Note: the PDK is modified. The flow below ran on IHP SG13G2 with a modified .lib file, in which the cells' delays, pin capacitances and power were randomly rescaled. The results are therefore not those of the original IHP SG13G2. The other PDK files (.lef, .gds, wire RC) are unchanged.

**src/rtl/prpg_multi.sv**
```systemverilog
// prpg_multi: Galois LFSR pattern generator (PRPG) / multiple-input signature
// register (MISR) with load, period detection and optional all-zero recovery.
// Optional feature macro: PRPG_LOCKUP_RECOVER_EN (all-zero lockup recovery).
module prpg_multi #(
  parameter int               WIDTH = 8,
  parameter logic [WIDTH-1:0] TAPS  = 8'hB8,
  parameter logic [WIDTH-1:0] SEED  = 8'h01
) (
  input  logic             clk,
  input  logic             rst,
  input  logic             Load,
  input  logic [WIDTH-1:0] Din,
  input  logic             En,
  input  logic             Mode,
  output logic [WIDTH-1:0] Dout,
  output logic             Valid,
  output logic             Period_done,
  output logic             Lockup
);

  logic [WIDTH-1:0] state_q, state_d;
  logic [WIDTH-1:0] ref_seed_q, ref_seed_d;
  logic             valid_q, valid_d;
  logic             period_done_q, period_done_d;
  logic [WIDTH-1:0] stepped;
`ifdef PRPG_LOCKUP_RECOVER_EN
  logic             lockup_q, lockup_d;
`endif

  // One Galois LFSR step: shift right, fold the taps back in when a one falls out.
  function automatic logic [WIDTH-1:0] lfsr_step(input logic [WIDTH-1:0] s);
    logic [WIDTH-1:0] shifted;
    shifted = s >> 1;
    return s[0] ? (shifted ^ TAPS) : shifted;
  endfunction

  // Next-state selection: Load beats En; Mode picks generate vs. compress.
  always_comb begin
    state_d       = state_q;
    ref_seed_d    = ref_seed_q;
    valid_d       = 1'b0;
    period_done_d = 1'b0;
    stepped       = lfsr_step(state_q);
`ifdef PRPG_LOCKUP_RECOVER_EN
    lockup_d      = 1'b0;
`endif
    if (Load) begin
      valid_d = 1'b1;
`ifdef PRPG_LOCKUP_RECOVER_EN
      // A zero seed in generate mode would lock the LFSR; substitute SEED.
      if ((Din == '0) && !Mode) begin
        state_d    = SEED;
        ref_seed_d = SEED;
        lockup_d   = 1'b1;
      end else
`endif
      begin
        state_d    = Din;
        ref_seed_d = Din;
      end
    end else if (En) begin
      valid_d = 1'b1;
      if (Mode) begin
        // MISR: compress Din into the stepped state; never flags a period.
        state_d = stepped ^ Din;
      end else begin
`ifdef PRPG_LOCKUP_RECOVER_EN
        if (state_q == '0) begin
          state_d  = SEED;
          lockup_d = 1'b1;
        end else
`endif
        begin
          state_d       = stepped;
          period_done_d = (stepped == ref_seed_q);
        end
      end
    end
  end

  // State, reference seed and status flags; reset returns everything to SEED.
  always_ff @(posedge clk or posedge rst) begin
    if (rst) begin
      state_q       <= SEED;
      ref_seed_q    <= SEED;
      valid_q       <= 1'b0;
      period_done_q <= 1'b0;
    end else begin
      state_q       <= state_d;
      ref_seed_q    <= ref_seed_d;
      valid_q       <= valid_d;
      period_done_q <= period_done_d;
    end
  end

`ifdef PRPG_LOCKUP_RECOVER_EN
  // Lockup pulse register, present only when recovery is built in.
  always_ff @(posedge clk or posedge rst) begin
    if (rst) lockup_q <= 1'b0;
    else     lockup_q <= lockup_d;
  end
  assign Lockup = lockup_q;
`else
  assign Lockup = 1'b0;
`endif

  assign Dout        = state_q;
  assign Valid       = valid_q;
  assign Period_done = period_done_q;

endmodule

```
**config.mk**
```make
export PLATFORM = ihp-sg13g2
export DESIGN_NAME = prpg_multi
export DESIGN_NICKNAME = d
export VERILOG_FILES = /design/src/rtl/prpg_multi.sv
export SDC_FILE = /design/constraint.sdc
export NUM_CORES = 1
export LEC_CHECK = 0
export BUFFER_PORTS_ARGS = -buffer_cell sg13g2_buf_2
export CAP_MARGIN = 20
export CORE_AREA = 20 20 83 86
export CTS_BUF_LIST = sg13g2_buf_8
export DETAILED_ROUTE_END_ITERATION = 16
export DIE_AREA = 0 0 103 106
export GPL_TIMING_DRIVEN = 0
export HOLD_SLACK_MARGIN = 0.02
export LIB_FILES = /design/modified/sg13g2_stdcell_typ_1p20V_25C.lib
export MAX_ROUTING_LAYER = Metal4
export PLACE_DENSITY_LB_ADDON = 0.12
export SLEW_MARGIN = 10
export SYNTH_ARGS = -nofsm -noshare
export SYNTH_HDL_FRONTEND = slang
export SYNTH_SLANG_ARGS = --single-unit
export TNS_END_PERCENT = 1
```
**constraint.sdc**
```tcl
create_clock -name clk -period 1.03 [get_ports clk]
set_input_delay 0.103 -clock clk [delete_from_list [all_inputs] [get_ports clk]]
set_output_delay 0.103 -clock clk [all_outputs]
set_load 0.005 [all_outputs]
```
**ihp-sg13g2_excerpts/config.mk**
```make
# Some lines of ihp-sg13g2/config.mk
# The design's config.mk overrides what is set with ?=.
export DONT_USE_CELLS += \
sg13g2_lgcp_1 \
sg13g2_sighold \
sg13g2_slgcp_1 \
sg13g2_dfrbp_2
export IO_PLACER_V ?= Metal2
export IO_PLACER_H ?= Metal3
export CORE_MARGIN ?= 17.5
export PLACE_DENSITY ?= 0.65
export MIN_ROUTING_LAYER    ?= Metal2
export MAX_ROUTING_LAYER    ?= Metal5
```
**ihp-sg13g2_excerpts/tech.lef**
```lef
# Some lines of ihp-sg13g2/lef/sg13g2_tech.lef
LAYER Metal2
  TYPE ROUTING ;
  DIRECTION VERTICAL ;
  PITCH 0.48 ;
  WIDTH 0.20 ;
END Metal2
LAYER Metal3
  TYPE ROUTING ;
  DIRECTION HORIZONTAL ;
  PITCH 0.42 ;
  WIDTH 0.20 ;
END Metal3
LAYER Metal4
  TYPE ROUTING ;
  DIRECTION VERTICAL ;
  PITCH 0.48 ;
  WIDTH 0.20 ;
END Metal4
LAYER Metal5
  TYPE ROUTING ;
  DIRECTION HORIZONTAL ;
  PITCH 0.42 ;
  WIDTH 0.20 ;
END Metal5
# Some lines of ihp-sg13g2/lef/sg13g2_stdcell.lef
SITE CoreSite
  CLASS CORE ;
  SIZE 0.48 BY 3.78 ;
END CoreSite
```
**ihp-sg13g2_excerpts/setRC.tcl**
```tcl
# Some lines of ihp-sg13g2/setRC.tcl
# kohm/um and pF/um, for estimates until the routed wires are extracted.
set_layer_rc -layer Metal2 -resistance 2.53519E-03 -capacitance 1.69121E-04
set_layer_rc -layer Metal3 -resistance 1.54329E-03 -capacitance 1.82832E-04
set_layer_rc -layer Metal4 -resistance 6.31424E-04 -capacitance 1.66454E-04
set_layer_rc -layer Metal5 -resistance 6.84051E-04 -capacitance 8.57431E-05
set_wire_rc -signal -resistance 2.07259E-03 -capacitance 1.73072E-04
set_wire_rc -clock -resistance 2.48603E-03 -capacitance 1.44812E-04
```
**ihp-sg13g2_excerpts/modified/cells.lib**
```liberty
/* Modified .lib (not the original IHP SG13G2 values) */
/* An excerpt, not the whole library; the values are the modified ones that the flow read. It holds,
   for a selection of cell families, the type with the most instances after synthesis of the first
   run. Some cells of the worst setup path after synthesis of the first run are included. Delay
   tables are given for some arcs of that path, cut to the rows and columns near its slews and
   loads. Where several tables fit an arc's edges, the slowest sets its delay; tables that set no
   delay on this path are left out. Further tables are examples, with their first few index points
   only. Other cells, attributes and tables are omitted. */
/* /design/modified/sg13g2_stdcell_typ_1p20V_25C.lib (modified) */
library (sg13g2_stdcell_typ_1p20V_25C) {
  delay_model : table_lookup;
  capacitive_load_unit (1,pf);
  leakage_power_unit : "1pW";
  time_unit : "1ns";
  voltage_unit : "1V";
  nom_voltage : 1.2;
  power_lut_template (POWER_7x7ds1) {
    variable_1 : input_transition_time;
    variable_2 : total_output_net_capacitance;
  }
  lu_table_template (TIMING_DELAY_7x7ds1) {
    variable_1 : input_net_transition;
    variable_2 : total_output_net_capacitance;
  }
  power_lut_template (passive_POWER_7x1ds1) {
    variable_1 : input_transition_time;
  }
  cell (sg13g2_a21oi_1) {
    area : 9.072;
    cell_leakage_power : 170.571;
    pin (Y) {
      direction : "output";
      function : "!((A1*A2)+B1)";
      max_capacitance : 0.3;
      timing () {
        related_pin : "A1";
        timing_sense : negative_unate;
        timing_type : combinational;
        cell_rise (TIMING_DELAY_7x7ds1) {
          index_1 ("0.0186, 0.0966");
          index_2 ("0.001, 0.0234, 0.039");
          values ( \
            "0.0501939, 0.191212, 0.287548", \
            "0.0777331, 0.225943, 0.322732" \
          );
        }
      }
    }
    pin (A1) {
      direction : "input";
      capacitance : 0.00421949;
    }
    pin (A2) {
      direction : "input";
      capacitance : 0.00426929;
    }
    pin (B1) {
      direction : "input";
      capacitance : 0.00402961;
    }
  }
  cell (sg13g2_buf_4) {
    area : 14.5152;
    cell_leakage_power : 502.657;
    pin (X) {
      direction : "output";
      function : "A";
      max_capacitance : 1.2;
      timing () {
        related_pin : "A";
        timing_sense : positive_unate;
        timing_type : combinational;
        cell_rise (TIMING_DELAY_7x7ds1) {
          index_1 ("0.0186, 0.0966");
          index_2 ("0.001, 0.0936, 0.156");
          values ( \
            "0.0729886, 0.150866, 0.196209", \
            "0.115939, 0.195035, 0.240141" \
          );
        }
      }
    }
    pin (A) {
      direction : "input";
      capacitance : 0.00525705;
    }
  }
  cell (sg13g2_dfrbpq_1) {
    area : 48.9888;
    cell_leakage_power : 821.931;
    pin (Q) {
      direction : "output";
      function : "IQ";
      max_capacitance : 0.3;
      timing () {
        related_pin : "CLK";
        timing_sense : non_unate;
        timing_type : rising_edge;
        cell_fall (TIMING_DELAY_7x7ds1) {
          index_1 ("0.0186, 0.0966");
          index_2 ("0.001, 0.0234");
          values ( \
            "0.202113, 0.273945", \
            "0.251381, 0.323377" \
          );
        }
      }
    }
    pin (CLK) {
      direction : "input";
      capacitance : 0.00276968;
      internal_power () {
        rise_power (passive_POWER_7x1ds1) {
          index_1 ("0.0186, 0.0966, 0.174");
          values ( \
            "0.0100526, 0.00970106, 0.00972508" \
          );
        }
      }
    }
    pin (D) {
      direction : "input";
      capacitance : 0.00141962;
    }
    pin (RESET_B) {
      direction : "input";
      capacitance : 0.00508666;
    }
    ff (IQ,IQN) {
      clear : "RESET_B'";
      clocked_on : "CLK";
      next_state : "D";
    }
  }
  cell (sg13g2_inv_1) {
    area : 5.4432;
    cell_leakage_power : 156.878;
    pin (Y) {
      direction : "output";
      function : "!(A)";
      max_capacitance : 0.3;
      timing () {
        related_pin : "A";
        timing_sense : negative_unate;
        timing_type : combinational;
        cell_rise (TIMING_DELAY_7x7ds1) {
          index_1 ("0.0186, 0.0966, 0.174");
          index_2 ("0.001, 0.0234");
          values ( \
            "0.0195365, 0.0806521", \
            "0.0378417, 0.12101", \
            "0.0469863, 0.152978" \
          );
        }
      }
    }
    pin (A) {
      direction : "input";
      capacitance : 0.00329757;
    }
  }
  cell (sg13g2_mux2_1) {
    area : 18.144;
    cell_leakage_power : 426.166;
    pin (X) {
      direction : "output";
      function : "(!S*A0)+(S*A1)";
      max_capacitance : 0.3;
      timing () {
        related_pin : "A0";
        timing_sense : positive_unate;
        timing_type : combinational;
        cell_rise (TIMING_DELAY_7x7ds1) {
          index_1 ("0.0186, 0.0966, 0.174");
          index_2 ("0.001, 0.0234");
          values ( \
            "0.0878716, 0.166418", \
            "0.127371, 0.206288", \
            "0.154251, 0.234161" \
          );
        }
      }
      internal_power () {
        related_pin : "S";
        rise_power (POWER_7x7ds1) {
          index_1 ("0.0186, 0.0966, 0.174");
          index_2 ("0.001, 0.0234");
          values ( \
            "0.00698911, 0.00728217", \
            "0.00691878, 0.00719698", \
            "0.00689476, 0.00711844" \
          );
        }
      }
    }
    pin (A0) {
      direction : "input";
      capacitance : 0.00316983;
    }
    pin (A1) {
      direction : "input";
      capacitance : 0.00328846;
    }
    pin (S) {
      direction : "input";
      capacitance : 0.00575735;
    }
  }
  cell (sg13g2_nand2_1) {
    area : 7.2576;
    cell_leakage_power : 226.675;
    pin (Y) {
      direction : "output";
      function : "!(A*B)";
      max_capacitance : 0.3;
      timing () {
        related_pin : "A";
        timing_sense : negative_unate;
        timing_type : combinational;
        cell_rise (TIMING_DELAY_7x7ds1) {
          index_1 ("0.0186, 0.0966");
          index_2 ("0.001, 0.0234, 0.039");
          values ( \
            "0.0249898, 0.0955463, 0.143106", \
            "0.0480762, 0.142464, 0.19172" \
          );
        }
      }
    }
    pin (A) {
      direction : "input";
      capacitance : 0.00328996;
    }
    pin (B) {
      direction : "input";
      capacitance : 0.00339506;
    }
  }
  cell (sg13g2_nor4_2) {
    area : 21.7728;
    cell_leakage_power : 351.182;
    pin (Y) {
      direction : "output";
      function : "!(A+B+C+D)";
      max_capacitance : 0.6;
      timing () {
        related_pin : "A";
        timing_sense : negative_unate;
        timing_type : combinational;
        cell_rise (TIMING_DELAY_7x7ds1) {
          index_1 ("0.0186, 0.0966");
          index_2 ("0.001, 0.0468");
          values ( \
            "0.177926, 0.617782", \
            "0.218656, 0.659392" \
          );
        }
      }
      timing () {
        related_pin : "D";
        timing_sense : negative_unate;
        timing_type : combinational;
        cell_rise (TIMING_DELAY_7x7ds1) {
          index_1 ("0.0186, 0.0966");
          index_2 ("0.001, 0.0468, 0.078");
          values ( \
            "0.0996254, 0.543862, 0.8394", \
            "0.13846, 0.58485, 0.88153" \
          );
        }
      }
    }
    pin (A) {
      direction : "input";
      capacitance : 0.0077169;
    }
    pin (B) {
      direction : "input";
      capacitance : 0.00766099;
    }
    pin (C) {
      direction : "input";
      capacitance : 0.00760056;
    }
    pin (D) {
      direction : "input";
      capacitance : 0.00741552;
    }
  }
  cell (sg13g2_o21ai_1) {
    area : 9.072;
    cell_leakage_power : 298.87;
    pin (Y) {
      direction : "output";
      function : "!((A1+A2)*B1)";
      max_capacitance : 0.3;
      timing () {
        related_pin : "B1";
        timing_sense : negative_unate;
        timing_type : combinational;
        when : "(!A1 * A2)";
        cell_fall (TIMING_DELAY_7x7ds1) {
          index_1 ("0.0186, 0.0966, 0.174");
          index_2 ("0.001, 0.0234, 0.039");
          values ( \
            "0.0256473, 0.105354, 0.159335", \
            "0.0431077, 0.13852, 0.193314", \
            "0.0523795, 0.166873, 0.225384" \
          );
        }
      }
      internal_power () {
        related_pin : "B1";
        rise_power (POWER_7x7ds1) {
          index_1 ("0.0186, 0.0966");
          index_2 ("0.001, 0.0234");
          values ( \
            "0.00113925, 0.00148473", \
            "0.00103608, 0.00132595" \
          );
        }
      }
    }
    pin (A1) {
      direction : "input";
      capacitance : 0.00387728;
    }
    pin (A2) {
      direction : "input";
      capacitance : 0.00384169;
    }
    pin (B1) {
      direction : "input";
      capacitance : 0.00369107;
    }
  }
  cell (sg13g2_tielo) {
    area : 7.2576;
    cell_leakage_power : 82.7226;
    pin (L_LO) {
      direction : "output";
      function : "0";
    }
  }
  cell (sg13g2_xor2_1) {
    area : 14.5152;
    cell_leakage_power : 347.456;
    pin (X) {
      direction : "output";
      function : "(A^B)";
      max_capacitance : 0.3;
      timing () {
        related_pin : "A";
        timing_sense : positive_unate;
        timing_type : combinational;
        when : "!B";
        cell_fall (TIMING_DELAY_7x7ds1) {
          index_1 ("0.0966, 0.174, 0.3294");
          index_2 ("0.001, 0.0234");
          values ( \
            "0.11425, 0.175546", \
            "0.133303, 0.196297", \
            "0.160223, 0.226759" \
          );
        }
      }
    }
    pin (A) {
      direction : "input";
      capacitance : 0.0074114;
    }
    pin (B) {
      direction : "input";
      capacitance : 0.00662494;
    }
  }
}
```
# results with the modified .lib
; ---- Use of the excerpt's cells after synthesis of the first run
[synth_cells_by_type]
columns = lib_cell, n, area_um2
row1 = dfrbpq_1, 18, 881.8
row2 = nand2_1, 14, 101.6
row3 = o21ai_1, 13, 117.9
row4 = a21oi_1, 12, 108.9
row5 = mux2_1, 7, 127.0
row6 = xor2_1, 6, 87.1
row7 = inv_1, 5, 27.2
row8 = nor4_2, 2, 43.5
row9 = buf_4, 2, 29.0
row10 = tielo, 1, 7.3
row11 = other types (11), 26, 313.8
row12 = all cells, 106, 1845.1

; ---- Worst setup path after synthesis of the first run, arc by arc
; No wires, ideal clock.
[synth_launch]
path_type = reg2reg
launch_clk_at_ns = 0.0000
[synth_path_arcs]
columns = lib_cell, arc, edge_in_out, input_slew_ns, output_load_pF, cell_delay_ns, t_out_ns
row1 = dfrbpq_1, CLK->Q, rise->fall, 0.0000, 0.0226, 0.2595, 0.2595
row2 = xor2_1, A->X, fall->fall, 0.1000, 0.0072, 0.1320, 0.3915
row3 = nor4_2, D->Y, fall->rise, 0.0719, 0.0038, 0.1534, 0.5449
row4 = o21ai_1, B1->Y, rise->fall, 0.1587, 0.0078, 0.0842, 0.6290
row5 = nor4_2, A->Y, fall->rise, 0.0671, 0.0014, 0.2072, 0.8362
[synth_capture]
arrival_time_ns = 0.8362
required_ns = 0.8308
slack_ns = -0.0054

# results with the modified .lib
==> reports/qor.log, run 1 <==
INFO  logic_synthesis yosys_warnings=1
INFO  pwr            switching_share=23.5%
INFO  routing        routedWlPerCell=24.2µm
INFO  logic_synthesis synth_top_area_cell=dfrbpq_1
INFO  setup_path     worstPathRequired=0.98ns
INFO  grt            total_overflow_reported_by_the_global_router=0
INFO  logic_synthesis syn_nets=119
INFO  setup_path     capturing_instance_or_port_of_the_critical_path=Period_done
INFO  floorplanning  core=0.00377mm²
INFO  timing         rsz_0062_raised_after_global_routing=true
INFO  setup_path     critPathCaptureType=register
INFO  layout         num_antenna_cells=0
INFO  clocking       htree_num_levels=2
INFO  layout         instances_no_fill=149
INFO  timing         slew_violations=0
INFO  layout         mostFrequentLayoutCells=buf_2 (23), buf_1 (14), dfrbpq_1 (13), nand2_1 (13), o21ai_1 (13)
INFO  routing        postRouteAntennaNets=0
INFO  floorplanning  dieArea=0.0109mm²
INFO  run            max-cap-violations=0
INFO  clocking       cts_max_path_buffers=2
INFO  pwr            power.switching=0.422mW
INFO  grt            grt.total_usage=6.78%
INFO  pwr            internal_power=1.37mW
INFO  setup_path     r2r_cells=4
INFO  grt            grt_antenna_before_repair=0
INFO  layout         final_layout_size_suffix_gt1_share=27.5%
INFO  routing        highest_layer=Metal4
INFO  placed_design  port-buffer-count=20
INFO  hold_path      worst_hold_path_type=input pin to register
INFO  hold_path      worstHoldPathCells=2
INFO  logic_synthesis synth_area_leaders=dfrbpq_1 (48%), mux2_1 (6.9%), o21ai_1 (6.4%)
INFO  timing         timing_worst_slew_pin_value=0.236ns
INFO  clocking       hold_fix_buffers_at_cts=0
INFO  logic_synthesis instance_count_of_the_mapped_netlist=106
INFO  setup_path     startpoint_types=register
INFO  pwr            p_leak=164nW
INFO  timing         final-setup-viol-count=3
INFO  logic_synthesis netlist.area_leader.share=47.8%
INFO  run_status     violations=setup timing
INFO  setup_path     crit_path_start=Dout[0]
INFO  pwr            pwr-share-clk=29.2%
INFO  routing        via_count=849
INFO  pwr            vdd_ir_drop_max=0.00545V
INFO  timing         fmaxAchievable=0.911GHz
INFO  routing        wirelength_metal2=1890µm
INFO  placed_design  placed_cell_area=0.00209mm²
INFO  run_status     status=complete, but fails checks
INFO  timing         period_needed=1.10ns
INFO  setup_path     crit-reg2reg-launch=Dout[0]
INFO  layout         fillers=192
INFO  clocking       clk_root_buffer_cell=buf_8
INFO  grt            wire_length_of_the_first_global_routing_pass=5570µm
INFO  grt            grt_pass1_vias=883
INFO  timing         post_route_skew=0.00280ns
INFO  placed_design  place_inst=134
INFO  floorplanning  die_y=106µm
INFO  timing         hold_ws=0.138ns
INFO  pwr            comb_power_share=16.4%
INFO  setup_path     r2r-end=Period_done
INFO  routing        drt_first_pass_iters=4
INFO  routing        metal4_wirelength=80µm
INFO  layout         nNetsFinal=161
INFO  clocking       numCtsBuffers=5
INFO  timing         minimum_setup_slack_in_the_final_design=-0.0677ns
INFO  grt            largest_net_degree_at_the_start_of_global_routing=9
INFO  pwr            report.power.total=1.79mW
INFO  clocking       clk-insertion-delay-late=0.15ns
INFO  logic_synthesis mappedNetlistArea=0.00185mm²
INFO  logic_synthesis number_of_distinct_library_cells_after_synthesis=21
INFO  layout         layout.cells.most_common=buf_2
INFO  layout         post-route-cell-area=0.00231mm²
INFO  layout         area.growth.synth_to_final=25.4%
INFO  clocking       tritoncts=done
INFO  timing         final_hold_viol_count=0
INFO  logic_synthesis synth-seq-area-share=47.8%
INFO  timing         maxSlewHeadroom=90.6%
INFO  floorplanning  ios=24
INFO  routing        vias_per_cell=5.70
INFO  timing         fanout_violations=0
INFO  floorplanning  starting_density_of_the_core=48.9%
INFO  setup_path     ff2ff_setup_slack=-0.07ns
INFO  routing        total_length_of_routed_metal3_wires=1630µm
INFO  setup_path     crit_path_max_fanout=6
INFO  placed_design  dp_hpwl=2730µm
INFO  timing         finalCritPeriodShare=107%
INFO  floorplanning  nWellTaps=0
INFO  logic_synthesis synth.ff_latch_count=18
INFO  pwr            pwr-share-seq=54.5%
INFO  routing        route.detailed.drc=0
INFO  logic_synthesis synth_area_per_cell=17.4µm²
INFO  floorplanning  chipWidth=103µm
INFO  placed_design  place_congestion=0.624
INFO  floorplanning  std_cell_rows=16
INFO  setup_path     crit_arrival=1.05ns
INFO  clocking       numClockSinks=18
INFO  setup_path     setup.worst_path.class=register to register
INFO  routing        drt_first_iter_violations=62
INFO  pwr            power_density=775mW/mm²
INFO  clocking       cts.clk_slew.worst_paths=0.03ns
INFO  routing        wl=3600µm
==> what timing repair did <==
action | in CTS | in global routing
gates resized for setup | 9 | 3
hold endpoints to repair | 0 | 0
setup endpoints to repair | 5 | 11
gates cloned | 0 | 0
pin swaps | 8 | 4
setup buffers | 5 | 3
==> stage by stage <==
step	utilization, %	setup WS [ns]	TNS [ns]
final	61.3	-0.0677	-0.119
after global routing	61.3	-0.138	-0.357
after CTS	61.1	-0.0789	-0.193
after detailed placement	55.3	-0.382	-1.91
after global placement	53.8	-0.0831	-0.0831
after floorplan	-	0.0223	0
==> cells by family after synthesis <==
| group | Yosys count | share of synthesized area, % |
|---|---|---|
| AO/OA/AOI/OAI | 28 | 14.1 |
| XOR/XNOR | 11 | 8.65 |
| buffers and inverters | 11 | 7.57 |
| flip-flops | 18 | 47.8 |
| multiplexers | 7 | 6.88 |
| other | 1 | 0.393 |
| AND/OR/NAND/NOR | 30 | 14.7 |
==> how the worst min path moves through the flow <==
stage                      start       endpoint  slack (ns)
after global routing      Din[0]  ref_seed_q[0]        0.14
after floorplan           Din[0]        Dout[0]        0.19
after global placement    Din[0]  ref_seed_q[0]        0.29
after CTS                 Din[0]  ref_seed_q[0]        0.13
final                     Din[0]  ref_seed_q[0]        0.14
after detailed placement  Din[0]        Dout[0]        0.30
==> synth_stat cells <==
cell	number
dfrbpq_1	18
nand2_1	14
o21ai_1	13
a21oi_1	12
mux2_1	7
nand3_1	7
xor2_1	6
inv_1	5
xnor2_1	5
a22oi_1	3
buf_1	2
buf_4	2
nor2_1	2
nor2b_1	2
nor4_2	2
buf_16	1
buf_8	1
nand2b_1	1
nand4_1	1
nor3_1	1
tielo	1
==> registers in the layout, summed over array words and instances, names as in the netlist <==
register / cells
ref_seed_q: 8
Period_done: 1
Valid: 1
Dout: 8
==> power by group through the flow <==
| stage | clock, mW | sequential [mW] | combinational [mW] |
|---|---|---|---|
| floorplan | 0 | 0.967 | 0.178 |
| global placement | 0 | 0.975 | 0.252 |
| detailed placement | 0 | 0.977 | 0.264 |
| CTS | 0.527 | 0.972 | 0.300 |
| global route | 0.558 | 0.983 | 0.325 |
| finish | 0.523 | 0.976 | 0.293 |
==> area by class of cell <==
type / instances / area, µm² / share of cell area (%)
Clock buffer: 5 / 118 / 5.10
Multi-Input combinational cell: 76 / 824 / 35.6
Inverter: 5 / 27.2 / 1.18
Timing Repair Buffer: 36 / 341 / 14.7
Sequential cell: 18 / 891 / 38.5
Clock inverter: 3 / 16.3 / 0.706
Buffer: 5 / 88.9 / 3.84
Tie cell: 1 / 7.26 / 0.314
==> routing by layer <==
layer / up-vias / global-route usage, %
Metal5: - / -
Metal4: 0 / 0.184
Metal3: 16 / 7.64
Metal2: 368 / 12.2
Metal1: 465 / -
==> critical path: stages, from the launching register on <==
cell	delay (ns)
dfrbpq_2	0.30
buf_16	0.11
xnor2_1	0.13
xor2_1	0.13
nor4_2	0.23
Note: power is estimated with default switching activity, not from simulation.
==> run 2: changes to the inputs <==
==> constraint.sdc (replaced) <==
create_clock -name clk -period 1.03 [get_ports clk]
set_input_delay 0.2575 -clock clk [delete_from_list [all_inputs] [get_ports clk]]
set_output_delay 0.2575 -clock clk [all_outputs]
set_load 0.005 [all_outputs]
# results with the modified .lib
==> run 2 against run 1 <==
  * The run still ends with setup timing unresolved
  * Total power barely moved
  * Highest routed layer unchanged
  * Clock power barely moved
  * Setup slack got worse by 0.00073 ns
  * Count of clock-buffer cells in the layout unchanged
  * Critical endpoint unchanged
  * Critical path depth unchanged
  * Combinational power up 1%
  * Die area is the same
==> reports/qor.log, run 2 (synthesis results as in run 1) <==
INFO  timing         slew_violations=0 [unchanged]
INFO  setup_path     crit_arrival=1.05ns [about the same]
INFO  pwr            power_density=772mW/mm² [-0.40%]
INFO  layout         nNetsFinal=161 [unchanged]
INFO  timing         fanout_violations=0 [unchanged]
INFO  grt            largest_net_degree_at_the_start_of_global_routing=9 [unchanged]
INFO  run_status     violations=setup timing
INFO  clocking       numCtsBuffers=5 [unchanged]
INFO  placed_design  placed_cell_area=0.00209mm² [unchanged]
INFO  layout         post-route-cell-area=0.00232mm² [+0.47%]
INFO  layout         final_layout_size_suffix_gt1_share=29.5% [+2.0 points]
INFO  timing         fmaxAchievable=0.910GHz [about the same]
INFO  grt            wire_length_of_the_first_global_routing_pass=5560µm [-0.13%]
INFO  setup_path     startpoint_types=register
INFO  setup_path     crit_path_max_fanout=6 [unchanged]
INFO  placed_design  place_congestion=0.624 [unchanged]
INFO  placed_design  port-buffer-count=20 [unchanged]
INFO  layout         fillers=195 [+1.6%]
INFO  grt            grt.total_usage=6.77% [-0.014 points]
INFO  floorplanning  chipWidth=103µm [unchanged]
INFO  timing         final-setup-viol-count=3 [unchanged]
INFO  hold_path      worst_hold_path_type=input pin to register
INFO  floorplanning  nWellTaps=0 [unchanged]
INFO  grt            grt_antenna_before_repair=0 [unchanged]
INFO  setup_path     max_stage_delay=0.30ns [about the same]
INFO  routing        drt_first_iter_violations=53 [-15%]
INFO  timing         maxSlewHeadroom=91.0% [+0.42 points]
INFO  floorplanning  core=0.00377mm² [unchanged]
INFO  floorplanning  std_cell_rows=16 [unchanged]
INFO  clocking       numClockSinks=18 [unchanged]
INFO  floorplanning  die_y=106µm [unchanged]
INFO  setup_path     critPathCaptureType=register
INFO  run_status     status=complete, but fails checks
INFO  routing        wl=3650µm [+1.4%]
INFO  run            max-cap-violations=0 [unchanged]
INFO  floorplanning  starting_density_of_the_core=48.9% [unchanged]
INFO  setup_path     ff2ff_setup_slack=-0.07ns [about the same]
INFO  timing         period_needed=1.10ns [+0.000729 ns]
INFO  clocking       htree_num_levels=2 [unchanged]
INFO  grt            grt_pass1_vias=874 [-1.0%]
INFO  floorplanning  ios=24 [unchanged]
INFO  timing         post_route_skew=0.00268ns [-0.000122 ns]
INFO  clocking       cts_max_path_buffers=2 [unchanged]
INFO  clocking       cts.clk_slew.worst_paths=0.03ns [about the same]
INFO  timing         rsz_0062_raised_after_global_routing=true
INFO  routing        route.detailed.drc=0 [unchanged]
INFO  timing         minimum_setup_slack_in_the_final_design=-0.0684ns [-0.000729 ns]
INFO  clocking       clk-insertion-delay-late=0.15ns [about the same]
INFO  placed_design  pre_cts_slack=-0.382ns [unchanged]
INFO  layout         area.growth.synth_to_final=26.0%
INFO  routing        via_count=846 [-0.35%]
INFO  timing         finalCritPeriodShare=107% [about the same]
INFO  setup_path     setup.worst_path.class=register to register
INFO  routing        postRouteAntennaNets=0 [unchanged]
INFO  pwr            p_leak=163nW [-1.0%]
INFO  floorplanning  dieArea=0.0109mm² [unchanged]
INFO  setup_path     cpMaxStageDelayCell=dfrbpq_2
INFO  routing        vias_per_cell=5.68 [-0.35%]
INFO  setup_path     timing.critical_path.buf_inv=1 [unchanged]
INFO  setup_path     category_of_cells_accounting_for_the_largest_share_of_critical_path_delay=flip-flops
INFO  routing        drt_first_pass_iters=4 [unchanged]
INFO  clocking       hold_fix_buffers_at_cts=0 [unchanged]
INFO  routing        routedWlPerCell=24.5µm [+1.4%]
INFO  pwr            vdd_ir_drop_max=0.00542V [-0.37%]
INFO  clocking       clk_root_buffer_cell=buf_8
INFO  timing         hold_ws=0.291ns [+0.153 ns]
INFO  clocking       tritoncts=done
INFO  timing         final_hold_viol_count=0 [unchanged]
INFO  layout         num_antenna_cells=0 [unchanged]
INFO  layout         mostFrequentLayoutCells=buf_2 (25), dfrbpq_1 (13), nand2_1 (13), o21ai_1 (13), a21oi_1 (12)
INFO  placed_design  dp_hpwl=2730µm [unchanged]
INFO  setup_path     worstPathRequired=0.98ns [about the same]
INFO  grt            total_overflow_reported_by_the_global_router=0 [unchanged]
INFO  layout         layout.cells.most_common=buf_2
INFO  setup_path     cp_cell_sequence=buf_16, xnor2_1, xor2_1, nor4_2
INFO  timing         timing_worst_slew_pin_value=0.226ns [-0.0106 ns]
-- run 2: cell types whose count changed in the layout (fill, tap and decap cells not counted) --
| cell | before | now |
|---|---|---|
| buf_1 | 14 | 11 |
| buf_2 | 23 | 25 |
| buf_4 | 2 | 3 |
-- run 2: worst paths after layout --
check,from,to,depth (start not counted)
setup / recovery,Dout[0],Period_done,4
hold reg to reg,ref_seed_q[6],ref_seed_q[6],1
min in group asynchronous,rst,ref_seed_q[7],2
setup reg to reg,Dout[0],Period_done,4
max in group asynchronous,rst,Valid,3
hold / removal,Din[0],ref_seed_q[0],2
-- run 2: final cells by class --
| class | count | area (µm²) | area share (%) |
|---|---|---|---|
| multi-input combinational | 76 | 824 | 35.4 |
| clock buffer | 5 | 118 | 5.07 |
| timing repair buffer | 36 | 352 | 15.1 |
| tie | 1 | 7.26 | 0.312 |
| buffer | 5 | 88.9 | 3.83 |
| sequential | 18 | 891 | 38.3 |
| inverter | 5 | 27.2 | 1.17 |
| clock inverter | 3 | 16.3 | 0.703 |
-- run 2: repair_timing --
action | 4_1_cts | 5_1_grt
setup buffers | 5 | 3
gates resized for setup | 15 | 1
setup endpoints to repair | 13 | 9
pin swaps | 9 | 5
-- run 2: worst register-to-register path, stage delays in order (launching register included) --
cell and delay [ns]:
dfrbpq_2 0.30, buf_16 0.11, xnor2_1 0.13, xor2_1 0.13, nor4_2 0.23
-- run 2: power breakdown --
| part | switching (mW) | total, mW | internal (mW) |
|---|---|---|---|
| Sequential | 0.0502 | 0.975 | 0.925 |
| Combinational | 0.156 | 0.297 | 0.140 |
| Clock | 0.215 | 0.522 | 0.307 |
| Total | 0.421 | 1.79 | 1.37 |
-- run 2: routing by layer --
layer	routed length, µm	GRT usage (%)	vias up	share of wire, %
Metal5	0	-	-	0
Metal4	74	0.184	0	2.0
Metal3	1610	7.60	11	44
Metal2	1960	12.2	374	54
Metal1	-	-	461	-
-- run 2: metrics by stage --
stage	std cells	setup TNS [ns]	util (%)	total power [mW]
after global routing	149	-0.424	61.6	1.87
after CTS	147	-0.137	61.5	1.80
after floorplan	106	0	-	1.14
after global placement	126	-0.637	53.8	1.23
final	149	-0.118	61.6	1.79
after detailed placement	134	-3.50	55.3	1.24
==> run 3: changes to the inputs <==
--- a/config.mk
+++ b/config.mk
@@ -5,6 +5,7 @@
 export SDC_FILE = /design/constraint.sdc
 export NUM_CORES = 1
 export LEC_CHECK = 0
+export ABC_AREA = 1
 export BUFFER_PORTS_ARGS = -buffer_cell sg13g2_buf_2
 export CAP_MARGIN = 20
 export CORE_AREA = 20 20 83 86
@@ -15,7 +16,7 @@
 export HOLD_SLACK_MARGIN = 0.02
 export LIB_FILES = /design/modified/sg13g2_stdcell_typ_1p20V_25C.lib
 export MAX_ROUTING_LAYER = Metal4
-export PLACE_DENSITY_LB_ADDON = 0.12
+export PLACE_DENSITY = 0.84
 export SLEW_MARGIN = 10
 export SYNTH_ARGS = -nofsm -noshare
 export SYNTH_HDL_FRONTEND = slang
# results with the modified .lib
==> run 3 against run 2 <==
  * The flow still finishes with violations (setup timing)
  * Critical path depth grew 4
  * Cell count is the same
  * Clock power is essentially flat
  * Total power grew 9.8%
  * Die area is the same
  * Worst hold slack lost 0.031 ns
  * Count of clock-buffer cells in the layout is the same
  * Synthesized area grew 1.7%
  * Global-route usage grew 0.081 points
  * Sequential share of layout area grew 0.078 points
  * First-iteration DRC count grew 17%
  * Critical endpoint is now Dout[4]
  * Via count shrank 7.7%
==> reports/qor.log, run 3 <==
INFO  logic_synthesis most_instantiated_library_cell_after_synthesis=nand2_1
INFO  run_status     violations=setup timing
INFO  timing         fanout_violations=0 [unchanged]
INFO  clocking       cts_max_path_buffers=2 [unchanged]
INFO  hold_path      worst_hold_path_type=input pin to register
INFO  floorplanning  nWellTaps=0 [unchanged]
INFO  logic_synthesis instance_count_of_the_mapped_netlist=112 [+5.7%]
INFO  logic_synthesis number_of_distinct_library_cells_after_synthesis=18 [-14%]
INFO  logic_synthesis synth_area_leaders=dfrbpq_1 (47%), xnor2_1 (11%), nand2_1 (10%)
INFO  timing         timing_worst_slew_pin_value=0.261ns [+0.0347 ns]
INFO  timing         fmaxAchievable=0.967GHz [+6.2%]
INFO  routing        route.detailed.drc=0 [unchanged]
INFO  routing        metal4_wirelength=58µm [-22%]
INFO  logic_synthesis yosys_warnings=1 [unchanged]
INFO  grt            grt_pass1_vias=840 [-3.9%]
INFO  grt            grt_antenna_before_repair=0 [unchanged]
INFO  timing         final-setup-viol-count=1 [-2]
INFO  logic_synthesis yosys_most_used_dff=dfrbpq_1
INFO  clocking       htree_num_levels=2 [unchanged]
INFO  logic_synthesis synth.ff_latch_count=18 [unchanged]
INFO  floorplanning  core=0.00377mm² [unchanged]
INFO  clocking       clk_root_buffer_cell=buf_8
INFO  clocking       clk-insertion-delay-late=0.15ns [about the same]
INFO  run            max-cap-violations=0 [unchanged]
INFO  timing         period_needed=1.03ns [-0.0646 ns]
INFO  logic_synthesis synth.top_cells.by_count=nand2_1 (26), dfrbpq_1 (18), xnor2_1 (14)
INFO  logic_synthesis synth-seq-area-share=47.0% [-0.79 points]
INFO  placed_design  port-buffer-count=21 [+5.0%]
INFO  timing         rsz_0062_raised_after_global_routing=true
INFO  layout         mostFrequentLayoutCells=nand2_1 (25), buf_2 (22), dfrbpq_1 (17)
INFO  timing         hold_ws=0.259ns [-0.0314 ns]
INFO  layout         area.growth.synth_to_final=22.6%
INFO  layout         final_layout_size_suffix_gt1_share=37.6% [+8.1 points]
INFO  placed_design  place_congestion=0.628 [+0.62%]
INFO  grt            total_overflow_reported_by_the_global_router=0 [unchanged]
INFO  floorplanning  die_y=106µm [unchanged]
INFO  routing        routedWlPerCell=23.7µm [-3.4%]
INFO  logic_synthesis synth_area_per_cell=16.8µm² [-3.8%]
INFO  layout         nNetsFinal=162 [+0.62%]
INFO  timing         slew_violations=0 [unchanged]
INFO  clocking       hold_fix_buffers_at_cts=0 [unchanged]
INFO  logic_synthesis netlist.area_leader.share=47.0% [-0.79 points]
INFO  layout         multi_input_comb_area=813µm² [-1.3%]
INFO  timing         minimum_setup_slack_in_the_final_design=-0.00386ns [+0.0646 ns]
INFO  grt            largest_net_degree_at_the_start_of_global_routing=9 [unchanged]
INFO  routing        via_count=781 [-7.7%]
INFO  layout         num_antenna_cells=0 [unchanged]
INFO  routing        drt_first_pass_iters=2 [-2]
INFO  clocking       numCtsBuffers=5 [unchanged]
INFO  layout         layout.cells.most_common=nand2_1
INFO  routing        drt_first_iter_violations=62 [+17%]
INFO  timing         final_hold_viol_count=0 [unchanged]
INFO  setup_path     critPathCaptureType=register
INFO  timing         totalNegativeSetupSlack=-0.00386ns [+0.114 ns]
INFO  setup_path     ff2ff_setup_slack=-0.004ns [+0.06 ns]
INFO  routing        postRouteAntennaNets=0 [unchanged]
INFO  pwr            report.power.total=1.97mW [+9.8%]
INFO  pwr            vdd_ir_drop_max=0.00637V [+17%]
INFO  floorplanning  chipWidth=103µm [unchanged]
INFO  timing         post_route_skew=0.00383ns [+0.00115 ns]
INFO  logic_synthesis syn_nets=125 [+5.0%]
INFO  floorplanning  ios=24 [unchanged]
INFO  routing        vias_per_cell=5.24 [-7.7%]
INFO  clocking       cts.clk_slew.worst_paths=0.02ns [about the same]
INFO  run_status     status=complete, but fails checks
INFO  pwr            p_leak=174nW [+6.8%]
INFO  logic_synthesis mappedNetlistArea=0.00188mm² [+1.7%]
INFO  placed_design  dp_hpwl=2650µm [-3.0%]
INFO  floorplanning  dieArea=0.0109mm² [unchanged]
INFO  layout         fillers=183 [-6.2%]
INFO  routing        total_length_of_routed_metal3_wires=1550µm [-3.9%]
INFO  timing         maxSlewHeadroom=89.6% [-1.4 points]
INFO  clocking       tritoncts=done
INFO  timing         finalCritPeriodShare=100% [-6.3 points]
INFO  layout         sequential_cell_area=884µm² [-0.81%]
INFO  layout         post-route-util=61.0% [-0.62 points]
INFO  setup_path     startpoint_types=input pin
INFO  floorplanning  std_cell_rows=16 [unchanged]
INFO  routing        wirelength_metal2=1920µm [-2.3%]
INFO  pwr            power_density=856mW/mm² [+11%]
INFO  floorplanning  starting_density_of_the_core=49.7% [+0.82 points]
INFO  clocking       numClockSinks=18 [unchanged]
INFO  setup_path     worstPathRequired=1.02ns [+0.04 ns]
INFO  setup_path     crit_arrival=1.02ns [-0.03 ns]
INFO  setup_path     setup.worst_path.class=input pin to register
INFO  routing        wl=3530µm [-3.4%]
INFO  setup_path     crit_path_max_fanout=8 [+2]
INFO  grt            wire_length_of_the_first_global_routing_pass=5470µm [-1.5%]
INFO  grt            grt.total_usage=6.85% [+0.081 points]
INFO  logic_synthesis synth_top_area_cell=dfrbpq_1
-- run 3: per-stage QoR --
| stage | instance area [µm²] | std cells | setup slack [ns] |
|---|---|---|---|
| floorplan | 1880 | 112 | 0.0446 |
| global route | 2300 | 149 | -0.0654 |
| finish | 2300 | 149 | -0.00386 |
| detailed placement | 2100 | 138 | -0.390 |
| CTS | 2250 | 145 | 0.0119 |
| global placement | 2070 | 133 | -0.0454 |
-- run 3: what timing repair did --
item,in CTS,in global routing
setup buffers,0,4
gates cloned,0,0
endpoints found under the hold margin,0,0
gates resized for setup,6,4
endpoints found under the setup margin,18,8
pin swaps,0,1
-- run 3: critical path, cell delays in order --
cell and delay (ns):
buf_16 0.06, buf_4 0.12, inv_8 0.04, buf_4 0.09, buf_4 0.12, nand2_1 0.12, xnor2_1 0.13, o21ai_1 0.08
-- run 3: routing by layer --
metal	share of wire (%)	GRT usage, %
Metal2	54	12.0
Metal3	44	8.03
Metal4	1.6	0
Metal5	0	-
-- run 3: path summary, 6_finish.rpt --
check                                    from       endpoint  cells past startpoint
min in group asynchronous                 rst  ref_seed_q[3]                      2
worst min-delay path                     Load  ref_seed_q[5]                      2
max in group asynchronous                 rst        Dout[1]                      4
worst max register to register        Dout[0]        Dout[4]                      5
worst min register to register  ref_seed_q[0]  ref_seed_q[0]                      2
worst max-delay path                     Load        Dout[4]                      8
-- run 3: cell type report --
class | count | area share, %
plain buffers | 4 | 3.55
clock buffers | 5 | 5.13
multi-input cells | 75 | 35.3
flip-flops and latches | 18 | 38.4
tie cells | 1 | 0.315
repair buffers | 30 | 12.5
inverters | 14 | 4.34
clock inverters | 2 | 0.473
-- run 3: cells by family after synthesis --
logic type	share of synthesized area, %
buf+inv	9.48
xor+xnor	13.9
compound gates	5.32
simple gates	18.6
flops	47.0
mux	5.32
other cells	0.387
-- run 3: where the power goes --
group,switching [mW],internal [mW]
sequential,0.0735,0.968
combinational,0.209,0.200
clock,0.215,0.305
